### config.mk
export PLATFORM = ihp-sg13g2
export DESIGN_NAME = dcache_snoop_responder
export DESIGN_NICKNAME = d
export VERILOG_FILES = /design/src/rtl/cpu_types_pkg.sv /design/src/rtl/snoop_tag_match.sv /design/src/rtl/dcache_snoop_responder.sv
export SDC_FILE = /design/constraint.sdc
export NUM_CORES = 1
export LEC_CHECK = 0
export BUFFER_PORTS_ARGS = -buffer_cell sg13g2_buf_4
export CORE_ASPECT_RATIO = 0.5
export CORE_UTILIZATION = 51
export CTS_CLUSTER_DIAMETER = 100
export CTS_CLUSTER_SIZE = 7
export DETAILED_ROUTE_END_ITERATION = 12
export GPL_ROUTABILITY_DRIVEN = 0
export PLACE_DENSITY = 0.82
export SYNTH_ARGS = -nofsm -noshare
export SYNTH_HDL_FRONTEND = slang
export SYNTH_SLANG_ARGS = --single-unit
### constraint.sdc
create_clock -name CLK -period 2.2 [get_ports CLK]
set_clock_uncertainty 0.15 [all_clocks]
set_input_delay 0.11 -clock CLK [delete_from_list [all_inputs] [get_ports CLK]]
set_output_delay 0.11 -clock CLK [all_outputs]
set_load 0.01 [all_outputs]
### src/rtl/cpu_types_pkg.sv
`default_nettype none
// ============================================================================
// Module : cpu_types_pkg
// Brief  : Shared dcache address layout and snoop responder state encoding.
// Rev    : 1.0
// ============================================================================
package cpu_types_pkg;

    localparam int c_IDX_W = 3;
    localparam int c_TAG_W = 29 - c_IDX_W;

    typedef struct packed {
        logic [c_TAG_W-1:0] tag;
        logic [c_IDX_W-1:0] idx;
        logic               blkoff;
        logic [1:0]         bytoff;
    } dcachef_t;

    typedef enum logic [2:0] {
        IDLE   = 3'd0,
        LOOKUP = 3'd1,
        WB0    = 3'd2,
        WB1    = 3'd3,
        UPD    = 3'd4,
        DONE   = 3'd5
    } snoop_state_t;

    // Word address inside a block, given the block number (addr[31:3]).
    function automatic logic [31:0] blk_word_addr(input logic [28:0] blk, input logic blkoff);
        return {blk, blkoff, 2'b00};
    endfunction

endpackage
`default_nettype wire

### src/rtl/snoop_tag_match.sv
`default_nettype none
// ============================================================================
// Module : snoop_tag_match
// Brief  : 2-way tag compare; way0 wins if both ways hit.
// Rev    : 1.0
// ============================================================================
module snoop_tag_match #(
    parameter int TAG_W = 26
) (
    input  logic [1:0]       i_valid,
    input  logic [1:0]       i_dirty,
    input  logic [TAG_W-1:0] i_tag0,
    input  logic [TAG_W-1:0] i_tag1,
    input  logic [TAG_W-1:0] i_tag,
    output logic [1:0]       o_hit,
    output logic             o_any_hit,
    output logic             o_hit_way,
    output logic             o_dirty
);

    always_comb begin
        o_hit[0]  = i_valid[0] & (i_tag0 == i_tag);
        o_hit[1]  = i_valid[1] & (i_tag1 == i_tag);
        o_any_hit = |o_hit;
        o_hit_way = ~o_hit[0] & o_hit[1];
        o_dirty   = o_any_hit & i_dirty[o_hit_way];
    end

endmodule
`default_nettype wire

### src/rtl/dcache_snoop_responder.sv
`default_nettype none
// ============================================================================
// Module : dcache_snoop_responder
// Brief  : Snooped-side coherence responder: lookup, M-line write-back, MSI downgrade.
// Rev    : 1.0
// ============================================================================
module dcache_snoop_responder
    import cpu_types_pkg::*;
#(
    parameter int IDX_W = 3,
    parameter int TAG_W = 29 - IDX_W
) (
    input  logic             CLK,
    input  logic             RST,
    input  logic             ccwait,
    input  logic             ccinv,
    input  logic [31:0]      ccsnoopaddr,
    input  logic             dwait,
    output logic             cctrans,
    output logic [31:0]      snoop_daddr,
    output logic [31:0]      snoop_dstore,
    output logic             snoop_active,
    output logic [IDX_W-1:0] frm_idx,
    input  logic [1:0]       frm_valid,
    input  logic [1:0]       frm_dirty,
    input  logic [TAG_W-1:0] frm_tag0,
    input  logic [TAG_W-1:0] frm_tag1,
    input  logic [31:0]      frm_w0_0,
    input  logic [31:0]      frm_w0_1,
    input  logic [31:0]      frm_w1_0,
    input  logic [31:0]      frm_w1_1,
    output logic             upd_en,
    output logic             upd_way,
    output logic             upd_valid,
    output logic             upd_dirty,
    input  logic             link_valid,
    input  logic [31:0]      link_addr,
    output logic             link_clr
);

    snoop_state_t r_state, w_next;

    logic [28:0] r_saddr;      // block number, addr[31:3]
    logic        r_sinv;
    logic        r_hit_way;
    logic [31:0] r_word0;
    logic [31:0] r_word1;
    logic        r_miss_entry; // first DONE cycle after a miss

    logic [1:0]  w_hit;
    logic        w_any_hit;
    logic        w_hit_way;
    logic        w_dirty;
    logic        w_link_match;
    logic        w_unused;

    assign w_unused = ^{ccsnoopaddr[2:0], link_addr[2:0], w_hit};

    snoop_tag_match #(
        .TAG_W (TAG_W)
    ) u_tag_match (
        .i_valid   (frm_valid),
        .i_dirty   (frm_dirty),
        .i_tag0    (frm_tag0),
        .i_tag1    (frm_tag1),
        .i_tag     (r_saddr[28:IDX_W]),
        .o_hit     (w_hit),
        .o_any_hit (w_any_hit),
        .o_hit_way (w_hit_way),
        .o_dirty   (w_dirty)
    );

    assign w_link_match = r_sinv & link_valid & (link_addr[31:3] == r_saddr);

    always_ff @(posedge CLK) begin
        if (RST) begin
            r_state      <= IDLE;
            r_saddr      <= '0;
            r_sinv       <= 1'b0;
            r_hit_way    <= 1'b0;
            r_word0      <= '0;
            r_word1      <= '0;
            r_miss_entry <= 1'b0;
        end else begin
            r_state      <= w_next;
            r_miss_entry <= (r_state == LOOKUP) && !w_any_hit;
            if (r_state == IDLE && ccwait) begin
                r_saddr <= ccsnoopaddr[31:3];
            end
            if (r_state == LOOKUP) begin
                r_sinv    <= ccinv;
                r_hit_way <= w_hit_way;
                r_word0   <= w_hit_way ? frm_w1_0 : frm_w0_0;
                r_word1   <= w_hit_way ? frm_w1_1 : frm_w0_1;
            end
        end
    end

    always_comb begin
        w_next       = r_state;
        cctrans      = 1'b0;
        snoop_daddr  = '0;
        snoop_dstore = '0;
        snoop_active = (r_state != IDLE);
        frm_idx      = r_saddr[IDX_W-1:0];
        upd_en       = 1'b0;
        upd_way      = 1'b0;
        upd_valid    = 1'b0;
        upd_dirty    = 1'b0;
        link_clr     = 1'b0;

        case (r_state)
            IDLE: begin
                // Present the index straight from the bus so the array read lands in LOOKUP.
                frm_idx = ccsnoopaddr[IDX_W+2:3];
                if (ccwait) w_next = LOOKUP;
            end
            LOOKUP: begin
                cctrans = w_dirty;
                if (w_dirty)        w_next = WB0;
                else if (w_any_hit) w_next = UPD;
                else                w_next = DONE;
            end
            WB0: begin
                cctrans      = 1'b1;
                snoop_daddr  = blk_word_addr(r_saddr, 1'b0);
                snoop_dstore = r_word0;
                if (!dwait) w_next = WB1;
            end
            WB1: begin
                cctrans      = 1'b1;
                snoop_daddr  = blk_word_addr(r_saddr, 1'b1);
                snoop_dstore = r_word1;
                if (!dwait) w_next = UPD;
            end
            UPD: begin
                upd_en    = 1'b1;
                upd_way   = r_hit_way;
                upd_valid = ~r_sinv;
                link_clr  = w_link_match;
                w_next    = DONE;
            end
            DONE: begin
                // The link register tracks addresses even when the block is not resident.
                link_clr = r_miss_entry & w_link_match;
                if (!ccwait) w_next = IDLE;
            end
            default: w_next = IDLE;
        endcase
    end

endmodule
`default_nettype wire

==> results.json, run 1 <==
{
  "status": "finished, violations left",
  "violations": "max-fanout violations",
  "drv_fanout": 1,
  "drt_wl_total_mm": 51.2,
  "arrival_ps": 2180,
  "via_per_inst": 6.38,
  "start_util_pct": 53.1,
  "die_h_um": 149,
  "wl_metal4_mm": 6.55,
  "cp-end-kind": "flop",
  "clock_path_buffers": 2,
  "avgSynthCellArea_sq_um": 14.3,
  "hpwl_mm": 35.4,
  "htree_levels": 4,
  "worstPathRequired_ps": 2230,
  "relSlewSlack_pct": 86.7,
  "cts_buffers": 17,
  "vias": 10000,
  "critPathMaxFanout": 7,
  "p_leak_uw": 0.426,
  "drt-initial-drc-count": 1069,
  "final_hold_viol_count": 0,
  "antenna_found_initial": 0,
  "wl_per_cell_um": 32.6,
  "crit_slowest_cell": "dlygate4sd3_1",
  "postRouteAntennaNets": 0,
  "finalSetupViolations": 0,
  "tapCellCount": 0,
  "min_period_ps": 2150,
  "final.setup.tns_ps": 0,
  "period_share_pct": 97.8,
  "postSynthCellCount": 925,
  "drive_above_1_share_pct": 24.3,
  "final_util_pct": 88.6,
  "cp-start-kind": "flop",
  "clock_sinks": 99,
  "fillers": 750,
  "grt_max_degree": 17,
  "ys_warn_count": 1,
  "worstMarginPinSlew_ps": 334,
  "worst-setup-path-type": "flop to flop",
  "path_clk_slew_ps": 30,
  "ys_types": 29,
  "grt_pass1_wl_mm": 74.5,
  "critPathMaxStageDelay_ps": 400,
  "grt-ovfl-total": 0,
  "clk_latency_ps": 300,
  "area_growth_pct": 66.8,
  "row_count": 29,
  "die_w_um": 263,
  "cts_tree": "done",
  "max-cap-violations": 0,
  "drc": 0,
  "track_usage_pct": 16.9,
  "grt_pass1_vias": 9559,
  "power_per_cell_area_mw_per_mm2": 259,
  "wl_metal2_mm": 25.7,
  "yosysSeqAreaShare_pct": 36.7,
  "die-area_sq_mm": 0.0391,
  "wl_metal3_mm": 18.8,
  "finalMaxSlewViolations": 0,
  "diodes": 0,
  "crit_path_cell_trace": "xnor2_1 > nand4_1 > nor4_2 > buf_2 > buf_4 > nand4_1 > mux2_1 > a221oi_1 > dlygate4sd3_1",
  "io_pins": 328,
  "core-area_sq_mm": 0.0249,
  "fmax_mhz": 465,
  "synth-main-ff-cell": "dfrbpq_1",
  "clock-root-buffer": "buf_8",
  "synth-seq-cells": 99,
  "port_buffers": 318,
  "min-delay-path-class": "input port to flop",
  "nNetsFinal": 1813,
  "synthesis.area_sq_mm": 0.0132,
  "dr.pass1.iters": 5,
  "cp_common_cell": "nand4_1",
  "vdd_ir_drop_max_mv": 11.2
}
## cells in the mapped netlist (11+ instances only)
library cell  count  area [sq um]
nand4_1          19           207
inv_1            70           381
buf_8            11           259
nand2_1         129           936
a221oi_1         67           973
buf_2            39           354
and4_1           65           943
buf_4            14           203
and2_1           29           263
dfrbpq_1         99          4850
nor2_1           13          94.3
o21ai_1          68           617
buf_1            59           428
xnor2_1          57           827
a21oi_1         131          1190
xor2_1           21           305
## per-stage QoR
| step | hold WS [ps] | power (uW) | instances | instance area [sq um] | worst slack, ps |
|---|---|---|---|---|---|
| 3_3_place_gp | 132 | 3710 | 1374 | 18500 | 206 |
| 4_1_cts | 2.24 | 5620 | 1566 | 22000 | 21.4 |
| 2_1_floorplan | 65.8 | 3300 | 1025 | 13900 | 674 |
| 3_5_place_dp | 135 | 3750 | 1374 | 18500 | 158 |
| 5_1_grt | 4.84 | 5890 | 1570 | 22100 | -42.7 |
| 6_report | 8.23 | 5720 | 1570 | 22100 | 48.0 |
## cell families (layout without fill, tap and decap cells)
logic type / Yosys count / in the layout / synth area share (%)
compound gates: 267 / 267 / 21.1
xor+xnor: 78 / 78 / 8.57
buf+inv: 194 / 739 / 12.4
flops: 99 / 99 / 36.7
mux: 4 / 4 / 0.549
other cells: 2 / 102 / 0.110
simple gates: 281 / 281 / 20.6
## routing by layer
metal	up-vias	GRT usage [%]	share of wire, %
Metal1	4482	-	-
Metal2	4686	45.1	50
Metal3	829	21.6	37
Metal4	16	4.11	13
Metal5	-	0	0.27
## state kept, by name (all words and copies together), names as in the netlist
register	cells
r_word1	32
r_saddr	29
r_hit_way	1
r_sinv	1
r_miss_entry	1
r_word0	32
r_state	3
## final cells by class
| cell class | instances | area, sq um | share of cell area, % |
|---|---|---|---|
| Clock buffer | 17 | 749 | 3.40 |
| Clock inverter | 13 | 70.8 | 0.321 |
| Inverter | 71 | 388 | 1.76 |
| Multi-Input combinational cell | 630 | 6760 | 30.6 |
| Sequential cell | 99 | 4870 | 22.1 |
| Tie cell | 102 | 740 | 3.36 |
| Timing Repair Buffer | 638 | 8480 | 38.4 |
## worst max-delay path: cells and delay by family, from the launching register on
kind                      cells  cell delay (ps)
AOI/OAI and AO/OA             1              150
xor gates and xnor gates      1              130
buffers and inverters         3              670
DFF                           1              260
muxes                         1              200
and+or+nand+nor               3              460
## report_power, final
group	switching, uW	internal (uW)
clock network	601	1110
registers	111	2710
logic	554	629
total	1270	4450
## repair_timing
action	CTS	global route
setup endpoints to repair	1	19
endpoints found under the hold margin	97	0
setup buffers	1	4
gates cloned	0	0
hold buffers	161	0
gates resized for setup	1	22
pin swaps	1	4
## final timing paths
| path | start | slack, ps | cells past startpoint | endpoint |
|---|---|---|---|---|
| setup reg to reg | r_saddr[27] | 50 | 9 | r_state[1] |
| hold reg to reg | r_word1[28] | 150 | 2 | r_word1[28] |
| setup / recovery | r_saddr[27] | 50 | 9 | r_state[1] |
| hold / removal | frm_w1_1[8] | 8 | 4 | r_word1[8] |
## cell usage in the layout (no fill, tap or decap), types with 7 or more instances in the layout
cell,synthesis,layout
dlygate4sd3_1,0,161
and4_1,65,65
buf_2,39,22
dfrbpq_1,99,87
buf_16,0,16
nand4_1,19,19
nand2b_1,7,7
buf_1,59,133
a21oi_1,131,131
buf_4,14,321
a221oi_1,67,67
nand2_1,129,129
and2_1,29,29
tiehi,1,99
xnor2_1,57,57
nor2_1,13,11
dfrbpq_2,0,12
inv_1,70,83
o21ai_1,68,68
xor2_1,21,21
Note: power is estimated with default switching activity, not from simulation.
==> run 2: changes to the inputs <==
--- a/config.mk
+++ b/config.mk
@@ -15,2 +15,3 @@
 export PLACE_DENSITY = 0.82
+export SLEW_MARGIN = 20
 export SYNTH_ARGS = -nofsm -noshare
==> constraint.sdc (replaced) <==
create_clock -name CLK -period 2.35 [get_ports CLK]
set_clock_uncertainty 0.15 [all_clocks]
set_input_delay 0.1175 -clock CLK [delete_from_list [all_inputs] [get_ports CLK]]
set_output_delay 0.1175 -clock CLK [all_outputs]
set_load 0.1 [all_outputs]
==> run 2 against run 1 <==
The run still ends with max-fanout violations unresolved. Clock power shrank 7%. Worst setup slack gained 28 ps. Total power shrank 5.2%. Highest routed layer unchanged. Largest cell class unchanged. Clock-buffer cell count is the same. Flip-flop and latch count is the same. Critical endpoint is now r_word0[31]. Die area is the same.
==> results.json, run 2 (synthesis gave the netlist of run 1 again) <==
{
  "drive_above_1_share_pct": 24.1,
  "via_per_inst": 6.40,
  "layout_common_cells": "buf_4 (322), dlygate4sd3_1 (159), buf_1 (150)",
  "fmax_mhz": 440,
  "min-delay-path-class": "input port to flop",
  "worst-setup-path-type": "flop to flop",
  "core-area_sq_mm": 0.0249,
  "vdd_ir_drop_max_mv": 6.20,
  "cp-end-kind": "flop",
  "clock_path_buffers": 2,
  "final_hold_viol_count": 0,
  "port_buffers": 318,
  "critPathMaxFanout": 8,
  "io_pins": 328,
  "arrival_ps": 2300,
  "instances_no_fill": 1583,
  "finalSetupViolations": 0,
  "cts_tree": "done",
  "path_clk_slew_ps": 30,
  "max-cap-violations": 0,
  "die_h_um": 149,
  "drc": 0,
  "grt-ovfl-total": 0,
  "grt_pass1_vias": 9475,
  "area_growth_pct": 67.8,
  "start_util_pct": 53.1,
  "min_period_ps": 2270,
  "final_common_cell": "buf_4",
  "clock-root-buffer": "buf_8",
  "tapCellCount": 0,
  "row_count": 29,
  "grt_pass1_wl_mm": 73.2,
  "cts_buffers": 17,
  "worst_hold_slack_ps": 10.8,
  "relSlewSlack_pct": 86.1,
  "power_per_cell_area_mw_per_mm2": 244,
  "drv_fanout": 1,
  "final.setup.tns_ps": 0,
  "die_w_um": 263,
  "grt_max_degree": 17,
  "vias": 10100,
  "drt-initial-drc-count": 1195,
  "period_share_pct": 96.8,
  "clk_latency_ps": 300,
  "violations": "max-fanout violations",
  "clock_sinks": 99,
  "antenna_found_initial": 0,
  "hpwl_mm": 34.3,
  "worstPathRequired_ps": 2380,
  "pre_cts_ws_ps": 244,
  "finalMaxSlewViolations": 0,
  "dr.pass1.iters": 5,
  "htree_levels": 4,
  "worst_slack_ps": 76.0,
  "top_regs": "r_word0 (32), r_word1 (32), r_saddr (29)",
  "track_usage_pct": 16.5,
  "p_leak_uw": 0.429,
  "nNetsFinal": 1826,
  "diodes": 0,
  "status": "finished, violations left",
  "wl_per_cell_um": 32.5,
  "die-area_sq_mm": 0.0391,
  "worstMarginPinSlew_ps": 349,
  "dpl.cell_count": 1371,
  "drt_wl_total_mm": 51.5,
  "cp-start-kind": "flop",
  "postRouteAntennaNets": 0
}
[run 2: what timing repair did]
action	in CTS	in global routing
endpoints found under the setup margin	1	13
cloned	0	0
hold buffers	159	1
hold endpoints to repair	97	1
resized for setup	0	35
setup buffers	0	23
pin swaps	1	13
[run 2: worst paths after layout]
path                                   start           to  slack, ps  cells past startpoint
worst max register to register   r_saddr[13]  r_word0[31]         80                     11
worst min-delay path            frm_w1_0[29]  r_word0[29]         10                      4
worst min register to register   r_word0[15]  r_word0[15]        160                      2
worst max-delay path             r_saddr[13]  r_word0[31]         80                     11
[run 2: final cells by class]
cell class | instances | area (sq um)
multi-input combinational | 630 | 6740
inverter | 71 | 388
fill | 701 | 2710
clock buffer | 17 | 749
sequential | 99 | 4880
timing repair buffer | 651 | 8610
tie | 102 | 740
clock inverter | 13 | 70.8
[run 2: critical path, stage by stage, from the launching register on]
cell and delay (ps):
dfrbpq_2 240, xnor2_1 120, nand4_1 160, nor4_2 270, buf_8 150, nand3_1 110
buf_2 120, buf_8 90, buf_2 100, o21ai_1 120, a221oi_1 100, dlygate4sd3_1 410
[run 2: through the flow]
step	util, %	cell area [sq um]	power, uW
after floorplan	-	13900	3150
after global routing	89.1	22200	5590
after CTS	88.0	21900	5310
after detailed placement	74.2	18500	3550
final	89.1	22200	5420
after global placement	74.2	18500	3520
[run 2: per-layer routing]
| metal | share of wire, % | routed length (um) | global-route usage [%] | up-vias |
|---|---|---|---|---|
| Metal2 | 50 | 25600 | 44.4 | 4747 |
| Metal4 | 13 | 6710 | 3.50 | 18 |
| Metal5 | 0.23 | 120 | 0 | - |
| Metal3 | 37 | 19100 | 21.3 | 865 |
| Metal1 | - | - | - | 4503 |
[run 2: report_power, final]
part	switching, uW	internal (uW)
clock	555	1040
combinational	579	603
sequential	105	2540
total	1240	4180
==> run 3: changes to the inputs <==
- CORE_UTILIZATION: 51 -> 46
- PLACE_DENSITY: 0.82 -> 0.78
- clock period: 2.35 -> 2 ns (I/O delays scaled with it)
==> run 3 against run 2 <==
The run ends with max-fanout violations, negative setup slack unresolved. Register-to-register slack got worse by 100 ps. Final area rose by 1.8%. Maximum frequency rose by 12%. Total power rose by 18%. Critical path depth did not move. Non-clock buffer count rose by 5. Worst setup slack got worse by 100 ps. Die area rose by 8.8%. Combinational power rose by 19%.
==> results.json, run 3 (synthesis gave the netlist of run 1 again) <==
{
  "worst_hold_slack_ps": 19.9,
  "wl_metal2_mm": 25.7,
  "drt-initial-drc-count": 1393,
  "track_usage_pct": 15.1,
  "core-area_sq_mm": 0.0280,
  "hpwl_mm": 34.7,
  "regArea_sq_mm": 0.00488,
  "rsz0062_at_grt": "yes",
  "grt_pass1_vias": 9413,
  "cts_buffers": 17,
  "worstMarginPinSlew_ps": 411,
  "path_clk_slew_ps": 30,
  "worst-setup-path-type": "flop to flop",
  "grt_max_degree": 17,
  "die-area_sq_mm": 0.0425,
  "drv_fanout": 1,
  "power_per_cell_area_mw_per_mm2": 283,
  "clk_latency_ps": 300,
  "cp-end-kind": "flop",
  "layout_common_cells": "buf_4 (330), dlygate4sd3_1 (161), nand2_1 (129)",
  "port_buffers": 318,
  "cp-start-kind": "flop",
  "cts_tree": "done",
  "dr.pass1.iters": 5,
  "final_common_cell": "buf_4",
  "clock_path_buffers": 2,
  "io_pins": 328,
  "wl_metal3_mm": 19.3,
  "drt_wl_total_mm": 53.4,
  "clock_sinks": 99,
  "grt-ovfl-total": 0,
  "row_count": 31,
  "tapCellCount": 0,
  "period_share_pct": 101,
  "start_util_pct": 47.2,
  "worst_slack_ps": -24.4,
  "multiInputGateArea_sq_mm": 0.00678,
  "min_period_ps": 2020,
  "critPathMaxFanout": 8,
  "status": "finished, violations left",
  "wl_per_cell_um": 33.6,
  "grt_pass1_wl_mm": 73.3,
  "violations": "max-fanout violations, negative setup slack",
  "nNetsFinal": 1831,
  "drc": 0,
  "finalSetupViolations": 5,
  "clock-root-buffer": "buf_8",
  "vias": 10300,
  "worstPathRequired_ps": 2000,
  "antenna_found_initial": 0,
  "postRouteAntennaNets": 0,
  "final_hold_viol_count": 0,
  "pre_cts_ws_ps": -21.5,
  "wl_metal4_mm": 8.22,
  "fillers": 981,
  "max-cap-violations": 0,
  "top_regs": "r_word0 (32), r_word1 (32), r_saddr (29)",
  "finalMaxSlewViolations": 0,
  "relSlewSlack_pct": 83.6,
  "diodes": 0,
  "die_w_um": 275,
  "vdd_ir_drop_max_mv": 4.34,
  "die_h_um": 155,
  "drive_above_1_share_pct": 26.5,
  "arrival_ps": 2030,
  "htree_levels": 4,
  "min-delay-path-class": "input port to flop",
  "via_per_inst": 6.47,
  "area_growth_pct": 70.9,
  "fmax_mhz": 494,
  "p_leak_uw": 0.597
}
-- run 3: changes by cell type in the layout (fill, tap and decap cells not counted), sizes merged --
cell	change
dlygate4sd3	+2
buf	+3
-- run 3: timing repair --
action,in CTS,in global routing
setup endpoints to repair,16,71
resized for setup,26,60
pin swaps,7,51
setup buffers,11,7
hold buffers,161,0
hold endpoints to repair,98,0
-- run 3: worst paths after layout --
path / from / endpoint / slack (ps) / cells past startpoint
worst max-delay path: r_saddr[26] / r_word0[19] / -20 / 11
worst min-delay path: frm_w1_0[26] / r_word0[26] / 20 / 4
worst max register to register: r_saddr[26] / r_word0[19] / -20 / 11
worst min register to register: r_hit_way / r_hit_way / 150 / 2
-- run 3: layout make-up --
type	instances	share of cell area, %
sequential	99	21.6
tie	102	3.28
multi-input combinational	630	30.0
inverter	71	1.73
clock inverter	13	0.313
timing repair buffer	656	39.7
clock buffer	17	3.32
-- run 3: through the flow --
stage	instances	instance area (sq um)	setup TNS, ps	power [uW]	util, %
final	1588	22600	-87.2	6400	80.6
after global routing	1588	22600	-5760	6580	80.6
after CTS	1581	22200	-38.6	6250	79.3
after detailed placement	1379	18600	-48.8	4190	66.5
after global placement	1378	18600	0	4150	66.5
after floorplan	1025	14000	-60.5	3710	-
-- run 3: worst max-delay path, stage by stage, from the launching register on --
cell and delay, ps:
dfrbpq_2 230, xnor2_1 120, nand4_1 160, nor4_2 250, buf_8 140, buf_1 80
buf_8 80, nand3_1 130, buf_8 140, buf_1 90, o21ai_1 150, a221oi_1 140
-- run 3: per-layer routing --
layer	part of all wire, %	global-route usage, %	up-vias
Metal2	48	41.1	4780
Metal5	0.35	0	-
Metal1	-	-	4512
Metal3	36	19.3	941
Metal4	15	3.11	40
-- run 3: power by group --
group	total, uW	switching [uW]	internal (uW)
Clock	1880	661	1220
Combinational	1410	708	701
Sequential	3110	123	2990
